`config.mk`:
```
export PLATFORM = ihp-sg13g2
export DESIGN_NAME = mii_core_flat
export DESIGN_NICKNAME = d
export VERILOG_FILES = /design/src/rtl/mii_pkg.sv /design/src/rtl/mii_if.sv /design/src/rtl/mii_sync.sv /design/src/rtl/mii_core.sv /design/src/flat_wrapper.sv
export SDC_FILE = /design/constraint.sdc
export NUM_CORES = 1
export LEC_CHECK = 0
export BUFFER_PORTS_ARGS = -buffer_cell sg13g2_buf_2
export CAP_MARGIN = 10
export CORE_ASPECT_RATIO = 0.75
export CORE_MARGIN = 20
export CORE_UTILIZATION = 39
export CTS_CLUSTER_DIAMETER = 40
export DETAILED_ROUTE_END_ITERATION = 7
export PLACE_DENSITY_LB_ADDON = 0.3
export SLEW_MARGIN = 20
export SYNTH_ARGS = -nofsm -noshare
export SYNTH_HDL_FRONTEND = slang
export SYNTH_SLANG_ARGS = --single-unit
```
`constraint.sdc`:
```
create_clock -name clk -period 1.3 [get_ports clk]
set_input_delay 0.26 -clock clk [delete_from_list [all_inputs] [get_ports clk]]
set_output_delay 0.26 -clock clk [all_outputs]
set_load 0.01 [all_outputs]
```
`src/rtl/mii_pkg.sv`:
```
// mii_pkg: shared state type and byte constants for the MII receive front end
package mii_pkg;
   typedef enum logic [1:0] {IDLE, PREAMBLE, FRAME} state_t;
   localparam logic [7:0] PREAMBLE_BYTE = 8'h55;
   localparam logic [7:0] SFD_BYTE      = 8'hD5;
endpackage

```
`src/rtl/mii_if.sv`:
```
// mii_if: PHY receive pins plus assembled-byte outputs
//  mii_clk/mii_en/mii_d : PHY side (mii_d[0] = nibble LSB)
//  d/rdy/error          : byte stream towards the frame parser
interface mii_if;
   logic       mii_clk;
   logic       mii_en;
   logic [0:3] mii_d;
   logic [7:0] d;
   logic       rdy;
   logic       error;
   modport master (output mii_clk, mii_en, mii_d, input d, rdy, error);
   modport slave  (input mii_clk, mii_en, mii_d, output d, rdy, error);
endinterface

```
`src/rtl/mii_sync.sv`:
```
// mii_sync: synchronises the MII pins into clk and detects mii_clk rising edges
//  clk, rst_n          : system clock, async active-low reset
//  mii_clk_i/en_i/d_i  : raw PHY pins
//  stb_o               : one-clk strobe on a detected mii_clk rising edge
//  en_o, nib_o         : synchronised RX_DV and nibble (nib_o[0] = mii_d[0])
module mii_sync #(
   parameter int SYNC_STAGES = 2
) (
   input  logic       clk,
   input  logic       rst_n,
   input  logic       mii_clk_i,
   input  logic       mii_en_i,
   input  logic [0:3] mii_d_i,
   output logic       stb_o,
   output logic       en_o,
   output logic [3:0] nib_o
);
   // all pins share one pipeline so clk, enable and data stay aligned
   logic [5:0] pipe_q [SYNC_STAGES];
   logic       prev_q;
   always_ff @(posedge clk or negedge rst_n) begin
      if (!rst_n) begin
         for (int i = 0; i < SYNC_STAGES; i++) pipe_q[i] <= '0;
         prev_q <= 1'b0;
      end else begin
         pipe_q[0] <= {mii_clk_i, mii_en_i, mii_d_i[3], mii_d_i[2], mii_d_i[1], mii_d_i[0]};
         for (int i = 1; i < SYNC_STAGES; i++) pipe_q[i] <= pipe_q[i-1];
         prev_q <= pipe_q[SYNC_STAGES-1][5];
      end
   end
   assign stb_o = pipe_q[SYNC_STAGES-1][5] & ~prev_q;
   assign en_o  = pipe_q[SYNC_STAGES-1][4];
   assign nib_o = pipe_q[SYNC_STAGES-1][3:0];
endmodule

```
`src/rtl/mii_core.sv`:
```
// mii_core: MII receive front end pairing nibbles into bytes with preamble/SFD framing checks
//  clk, rst_n : system clock (>= 2x mii_clk), async active-low reset
//  bus        : mii_if slave; PHY pins in, d/rdy/error out
module mii_core
   import mii_pkg::*;
#(
   parameter int SYNC_STAGES = 2,
   parameter int MAX_PRE     = 15
) (
   input  logic clk,
   input  logic rst_n,
   mii_if.slave bus
);
   localparam int            CW    = $clog2(MAX_PRE + 1);
   localparam logic [CW-1:0] MAX_C = CW'(MAX_PRE);
   logic          stb, en;
   logic [3:0]    nib;
   logic [7:0]    rx_byte;
   state_t        state_q, state_d;
   logic          phase_q, phase_d;
   logic [3:0]    lo_q, lo_d;
   logic [CW-1:0] cnt_q, cnt_d;
   logic [7:0]    d_q, d_d;
   logic          rdy_q, rdy_d;
   logic          err_q, err_d;
   logic          armed_q, armed_d;
   mii_sync #(.SYNC_STAGES(SYNC_STAGES)) u_sync (
      .clk       (clk),
      .rst_n     (rst_n),
      .mii_clk_i (bus.mii_clk),
      .mii_en_i  (bus.mii_en),
      .mii_d_i   (bus.mii_d),
      .stb_o     (stb),
      .en_o      (en),
      .nib_o     (nib)
   );
   assign rx_byte = {nib, lo_q};
   always_ff @(posedge clk or negedge rst_n) begin
      if (!rst_n) begin
         state_q <= IDLE;
         phase_q <= 1'b0;
         lo_q    <= '0;
         cnt_q   <= '0;
         d_q     <= '0;
         rdy_q   <= 1'b0;
         err_q   <= 1'b0;
         armed_q <= 1'b0;
      end else begin
         state_q <= state_d;
         phase_q <= phase_d;
         lo_q    <= lo_d;
         cnt_q   <= cnt_d;
         d_q     <= d_d;
         rdy_q   <= rdy_d;
         err_q   <= err_d;
         armed_q <= armed_d;
      end
   end
   // armed_q blocks a frame already in progress at reset release until RX_DV is seen low
   always_comb begin
      state_d = state_q;
      phase_d = phase_q;
      lo_d    = lo_q;
      cnt_d   = cnt_q;
      d_d     = d_q;
      rdy_d   = 1'b0;
      err_d   = err_q;
      armed_d = armed_q | (stb & ~en);
      if (stb) begin
         if (state_q == IDLE) begin
            if (en && armed_q) begin
               state_d = PREAMBLE;
               err_d   = 1'b0;
               phase_d = 1'b1;
               lo_d    = nib;
               cnt_d   = '0;
            end
         end else if (!en) begin
            state_d = IDLE;
            phase_d = 1'b0;
            if (phase_q || state_q == PREAMBLE) err_d = 1'b1;
         end else if (!phase_q) begin
            lo_d    = nib;
            phase_d = 1'b1;
         end else begin
            phase_d = 1'b0;
            d_d     = rx_byte;
            rdy_d   = 1'b1;
            if (state_q == PREAMBLE) begin
               if (rx_byte == SFD_BYTE) state_d = FRAME;
               else if (rx_byte != PREAMBLE_BYTE || cnt_q == MAX_C) err_d = 1'b1;
               else cnt_d = cnt_q + 1'b1;
            end
         end
      end
   end
   assign bus.d     = d_q;
   assign bus.rdy   = rdy_q;
   assign bus.error = err_q;
endmodule

```
`src/flat_wrapper.sv`:
```
// flat-port wrapper written by rule: the top's interface ports become plain ports
module mii_core_flat import mii_pkg::*;
#(
   parameter int SYNC_STAGES = 2,
   parameter int MAX_PRE     = 15
)
  (clk, rst_n, bus_mii_clk, bus_mii_en, bus_mii_d, bus_d, bus_rdy, bus_error);
  mii_if bus_i ();
  input  logic clk;
  input  logic rst_n;
  input wire logic [$bits(bus_i.mii_clk)-1:0] bus_mii_clk;
  input wire logic [$bits(bus_i.mii_en)-1:0] bus_mii_en;
  input wire logic [$bits(bus_i.mii_d)-1:0] bus_mii_d;
  output wire logic [$bits(bus_i.d)-1:0] bus_d;
  output wire logic [$bits(bus_i.rdy)-1:0] bus_rdy;
  output wire logic [$bits(bus_i.error)-1:0] bus_error;
  assign bus_i.mii_clk = bus_mii_clk;
  assign bus_i.mii_en = bus_mii_en;
  assign bus_i.mii_d = bus_mii_d;
  assign bus_d = bus_i.d;
  assign bus_rdy = bus_i.rdy;
  assign bus_error = bus_i.error;
  mii_core #(.SYNC_STAGES(SYNC_STAGES), .MAX_PRE(MAX_PRE)) u_core (.clk(clk), .rst_n(rst_n), .bus(bus_i));
endmodule
```
==> results.cfg, run 1 <==
[synthesis]
synth_comb_area_leader = simple AND/OR/NAND/NOR gates
yosys_warnings = 1
synth_compound_area_share_pct = 6.25
synth_area_um2 = 2640
yosys_register_bits = 35
seq_area_frac_synth_pct = 64.9
post-synth-top-count-cell = dfrbpq_1
synth.net_count = 127
synthFlopType = dfrbpq_1
synthSimpleGateAreaFrac_pct = 17.7
synth.top_cell.area_share_pct = 64.9
synthTopCellsByArea = dfrbpq_1 65%, mux2_1 8.2%, nand4_1 2.1%
synth_top_area_cell = dfrbpq_1
syn_avg_cell_area_um2 = 22.2
yosys-top-cells-count = 35 x dfrbpq_1, 12 x mux2_1, 6 x o21ai_1
ys_types = 28
synth_xor_area_share_pct = 0
muxShareOfSynthArea_pct = 8.25
synth_cells = 119

[final_layout]
final_nets = 160
antenna_cells = 0
syn_to_final_growth_pct = 13.1
postLayoutCoreUtil_pct = 46.4
drive_above_1_share_pct = 21.9
final_cell_area_um2 = 2990

[clock_tree]
numClockSinks = 35
cts_root_buffer = buf_4
ctsResizeCount = 0
cts_hold_buf = 0
clk_latency_ns = 0.22
clockBufferDepth = 2
cts_tree = built
htree_levels = 3
cts_buffers = 9
clk_pin_slew_worst_paths_ns = 0.04
cts_setup_buffers = 0

[global_routing]
grt_pass1_wl_um = 6270
overflow = 0
grt_use_total_pct = 3.98
antenna_found_initial = 0
first_global_vias = 973
grt_max_degree = 9

[timing]
hold_slack_ns = 0.127
slew_headroom_pct = 89.9
rsz0062_at_grt = no
slew_violations = 0
fmax_ghz = 0.903
drv_fanout = 0
tightest_slew_ns = 0.253
finalCritPeriodShare_pct = 85.2
finalSetupTns_ns = 0
hold_viol_final = 0
finalCriticalPeriod_ns = 1.11
setup_violations = 0
fin_skew_ns = 0.00610

[floorplanning]
coreArea_um2 = 6430
dieWidth_um = 135
tap-cell-count = 0
ios = 18
core.rowCount = 18
start_util_pct = 41.0
die_h_um = 111
die_area_um2 = 15000

[setup_path]
r2r_slack_ns = 0.19
worstSetupStartpointType = flip-flop
cp-end-kind = flip-flop
path_delay_family = simple AND/OR/NAND/NOR gates
r2r_cells = 5
slowest_stage = nor4_2
cp_slowest_stage_delay_ns = 0.26
r2r_end = u_core.cnt_q[1]
worstPathCellList = nand2b_1, nor4_2, buf_1, and4_1, o21ai_1
path_buf_inv = 1
r2r-start = u_core.u_sync.nib_o[1]
arrival_ns = 1.20
path_class = flip-flop to flip-flop
worstPathRequired_ns = 1.39
crit_fanout = 7

[job]
max_cap_viol_count = 0

[power]
p_leak_nw = 232
vdd_drop_max_uv = 4080
total_power_w = 0.00280
p_per_area_nw_per_um2 = 938

[detailed_routing]
viasPerCell = 6.19
wl_per_cell_um = 25.4
drt_first_pass_iters = 4
vias = 959
drtIter0Drc = 44
ant_nets = 0
route.detailed.drc = 0
wirelength_um = 3940

[placed_design]
placed_area_um2 = 2830
port_buffers = 17
place_hpwl_um = 2880
gp_congestion = 0.495

[worst_hold_path]
whs_path_depth = 1
hp-start = bus_mii_en
hold_end = u_core.u_sync.pipe_q[10]
hold_path_class = primary input to flip-flop

[status]
outcome = completed
where the power goes:
group	switching (W)	internal [W]	total (W)
clock network	0.000250	0.000265	0.000516
registers	0.0000997	0.00174	0.00184
logic	0.000216	0.000231	0.000448
worst max-delay path by stage:
stage	slack, ns	depth (start not counted)	startpoint	endpoint
global placement	0.26	5	u_core.u_sync.nib_o[1]	u_core.cnt_q[1]
finish	0.19	5	u_core.u_sync.nib_o[1]	u_core.cnt_q[1]
detailed placement	0.22	5	u_core.u_sync.nib_o[1]	u_core.cnt_q[1]
floorplan	0.32	4	u_core.u_sync.en_o	u_core.bus.d[7]
CTS	0.20	5	u_core.u_sync.nib_o[1]	u_core.cnt_q[1]
global route	0.14	5	u_core.u_sync.en_o	u_core.cnt_q[1]
logic make-up after synthesis:
logic type	Yosys count
buffers and inverters	10
AND/OR/NAND/NOR	46
multiplexers	12
AO/OA/AOI/OAI	16
flip-flops	35
routing by layer:
layer | wire [um] | up-vias | GRT usage, % | share of wire [%]
Metal5 | 0 | - | 0 | 0
Metal4 | 142 | 0 | 0 | 3.6
Metal3 | 1810 | 34 | 6.85 | 46
Metal2 | 1990 | 409 | 9.31 | 50
Metal1 | - | 516 | - | -
state kept, by name (all words and copies together) (netlist names):
register and flops:
u_core.phase_q 1, u_core.u_sync.en_o 1, u_core.state_q 2, u_core.u_sync.prev_q 1, u_core.u_sync.pipe_q 7, u_core.bus.error 1, u_core.u_sync.nib_o 4, u_core.cnt_q 4
u_core.bus.d 8, u_core.bus.rdy 1, u_core.lo_q 4, u_core.armed_q 1
cell usage in the layout, fill, tap and decap left out, types with 3 or more instances in the layout:
cell       n
nor2b_1    4
or2_1      4
nand2_1    5
dfrbpq_1  35
and2_1     3
mux2_1    12
buf_4     10
buf_1      7
nand4_1    5
buf_2     19
nor3_1     4
nand2b_1   3
inv_1     10
o21ai_1    6
a21oi_1    5
nor2_1     5
per-stage QoR:
| stage | instances | setup WS [ns] |
|---|---|---|
| final | 155 | 0.192 |
| after global routing | 155 | 0.139 |
| after CTS | 155 | 0.198 |
| after detailed placement | 141 | 0.221 |
| after global placement | 141 | 0.259 |
| after floorplan | 119 | 0.324 |
layout make-up:
type | count | area, um2
fill | 370 | 3450
sequential | 35 | 1710
multi-input combinational | 74 | 849
timing repair buffer | 27 | 238
clock buffer | 9 | 131
clock inverter | 5 | 27.2
inverter | 5 | 27.2
No activity file was read; power rests on OpenSTA's default activity.
==> inputs of run 2 (changes only) <==
--- a/config.mk
+++ b/config.mk
@@ -7,9 +7,12 @@
 export LEC_CHECK = 0
 export BUFFER_PORTS_ARGS = -buffer_cell sg13g2_buf_2
 export CAP_MARGIN = 10
+export CELL_PAD_IN_SITES_DETAIL_PLACEMENT = 1
+export CELL_PAD_IN_SITES_GLOBAL_PLACEMENT = 1
 export CORE_ASPECT_RATIO = 0.75
 export CORE_MARGIN = 20
 export CORE_UTILIZATION = 39
+export CTS_BUF_LIST = sg13g2_buf_4 sg13g2_buf_8
 export CTS_CLUSTER_DIAMETER = 40
 export DETAILED_ROUTE_END_ITERATION = 7
 export PLACE_DENSITY_LB_ADDON = 0.3
==> constraint.sdc (replaced) <==
create_clock -name clk -period 0.9 [get_ports clk]
set_input_delay 0.18 -clock clk [delete_from_list [all_inputs] [get_ports clk]]
set_output_delay 0.18 -clock clk [all_outputs]
set_load 0.01 [all_outputs]
==> run 2 against run 1 <==
The flow now finishes with violations (setup timing). Global-route usage rose by 0.58 points. Sequential power grew 43%. Hold slack got worse by 0.083 ns. Combinational power rose by 80%. Register-to-register slack worse by 0.27 ns. Utilization is 3.9 points higher. Worst setup slack worse by 0.27 ns. Clock skew fell by 0.0030 ns. Via count rose by 9.3%. Final cell count is 17% higher. Die area is the same. Cell area up 8.4%. Critical path type unchanged. Largest power group unchanged. Highest routed layer unchanged.
==> results.cfg, run 2 (same netlist as run 1, synthesis figures left out) <==
[placed_design]
dpl.cell_count = 166
place_hpwl_um = 3440
port_buffers = 17
post-place-ws_ns = -0.106
gp_congestion = 0.486

[setup_path]
r2r-start = u_core.u_sync.prev_q
crit_fanout = 5
path_class = flip-flop to flip-flop
worstPathRequired_ns = 0.99
r2r_cells = 5
r2r_end = u_core.cnt_q[3]
r2r_slack_ns = -0.08
worstSetupStartpointType = flip-flop
arrival_ns = 1.07
cp-end-kind = flip-flop

[floorplanning]
die_h_um = 111
dieWidth_um = 135
core.rowCount = 18
start_util_pct = 41.0
tap-cell-count = 0
ios = 18
die_area_um2 = 15000
coreArea_um2 = 6430

[clock_tree]
htree_levels = 3
cts_buffers = 9
clk_latency_ns = 0.22
cts_tree = built
clk_pin_slew_worst_paths_ns = 0.04
numClockSinks = 35
cts_hold_buf = 0
clockBufferDepth = 2
cts_root_buffer = buf_4

[timing]
slew_headroom_pct = 91.7
slew_violations = 0
rsz0062_at_grt = yes
finalCritPeriodShare_pct = 109
finalSetupTns_ns = -0.901
fin_skew_ns = 0.00309
tightest_slew_ns = 0.208
hold_viol_final = 0
fmax_ghz = 1.02
fin_ws_ns = -0.0773
setup_violations = 19
finalCriticalPeriod_ns = 0.977
drv_fanout = 0

[detailed_routing]
wl_per_cell_um = 24.3
ant_nets = 0
drtIter0Drc = 34
vias = 1048
route.detailed.drc = 0
viasPerCell = 5.76
drt_first_pass_iters = 4
wirelength_um = 4430

[final_layout]
final_cell_mix = 34 x dfrbpq_1, 30 x buf_1, 22 x buf_2, 12 x mux2_1
antenna_cells = 0
drive_above_1_share_pct = 24.7
largest_register_ffs = 8
multi_input_area_um2 = 882
fillers = 426
seq_area_um2 = 1720
final_cells = 182
syn_to_final_growth_pct = 22.7
postLayoutCoreUtil_pct = 50.3
final_nets = 187
layout_commonest_cell = dfrbpq_1

[global_routing]
overflow = 0
antenna_found_initial = 0
grt_max_degree = 9
grt_pass1_wl_um = 7170
first_global_vias = 1142
grt_use_total_pct = 4.56

[worst_hold_path]
hold_path_class = primary input to flip-flop
hold_end = u_core.u_sync.pipe_q[10]
whs_path_depth = 1
hp-start = bus_mii_en

[job]
max_cap_viol_count = 0

[power]
total_power_w = 0.00418
p_leak_nw = 200
p_per_area_nw_per_um2 = 1290
vdd_drop_max_uv = 10300

[status]
outcome = complete, but fails checks
violations = setup timing
-- run 2: area by class of cell --
type                       instances  share of cell area (%)
clock buffer                       9                    4.03
clock inverter                     5                   0.840
inverter                           5                   0.840
multi-input combinational         74                    27.2
sequential                        35                    53.0
timing repair buffer              54                    14.1
-- run 2: metal layers --
metal | global-route usage [%] | routed length [um] | vias up
Metal1 | - | - | 577
Metal2 | 11.2 | 2350 | 463
Metal3 | 7.46 | 2050 | 8
Metal4 | 0 | 22 | 0
Metal5 | 0 | 0 | -
-- run 2: how the worst max path moves through the flow --
stage / start / to / cells past startpoint
floorplan: u_core.u_sync.en_o / u_core.bus.d[7] / 4
global route: u_core.u_sync.prev_q / u_core.cnt_q[3] / 5
global placement: u_core.u_sync.prev_q / u_core.cnt_q[1] / 5
detailed placement: u_core.u_sync.prev_q / u_core.cnt_q[1] / 5
CTS: u_core.u_sync.prev_q / u_core.bus.d[5] / 5
finish: u_core.u_sync.prev_q / u_core.cnt_q[3] / 5
-- run 2: what timing repair did --
item	4_1_cts	5_1_grt
setup buffers	2	0
gates resized for setup	7	1
endpoints found under the hold margin	0	0
endpoints found under the setup margin	19	19
pin swaps	15	5
-- run 2: worst max-delay path, stage by stage (launching register included) --
cell and delay, ns:
dfrbpq_1 0.18, nand3b_1 0.14, buf_4 0.13, nor3_2 0.16
nand4_1 0.14, o21ai_1 0.10
-- run 2: metrics by stage --
step / cell area (um2) / hold slack [ns]
after detailed placement: 3020 / 0.185
after floorplan: 2690 / 0.184
after global placement: 3020 / 0.184
after CTS: 3240 / 0.0296
final: 3240 / 0.0436
after global routing: 3240 / 0.0141
-- run 2: power by group --
part,total (W),switching (W),internal (W)
registers,0.00263,0.000117,0.00251
logic,0.000807,0.000392,0.000415
clock network,0.000741,0.000359,0.000382
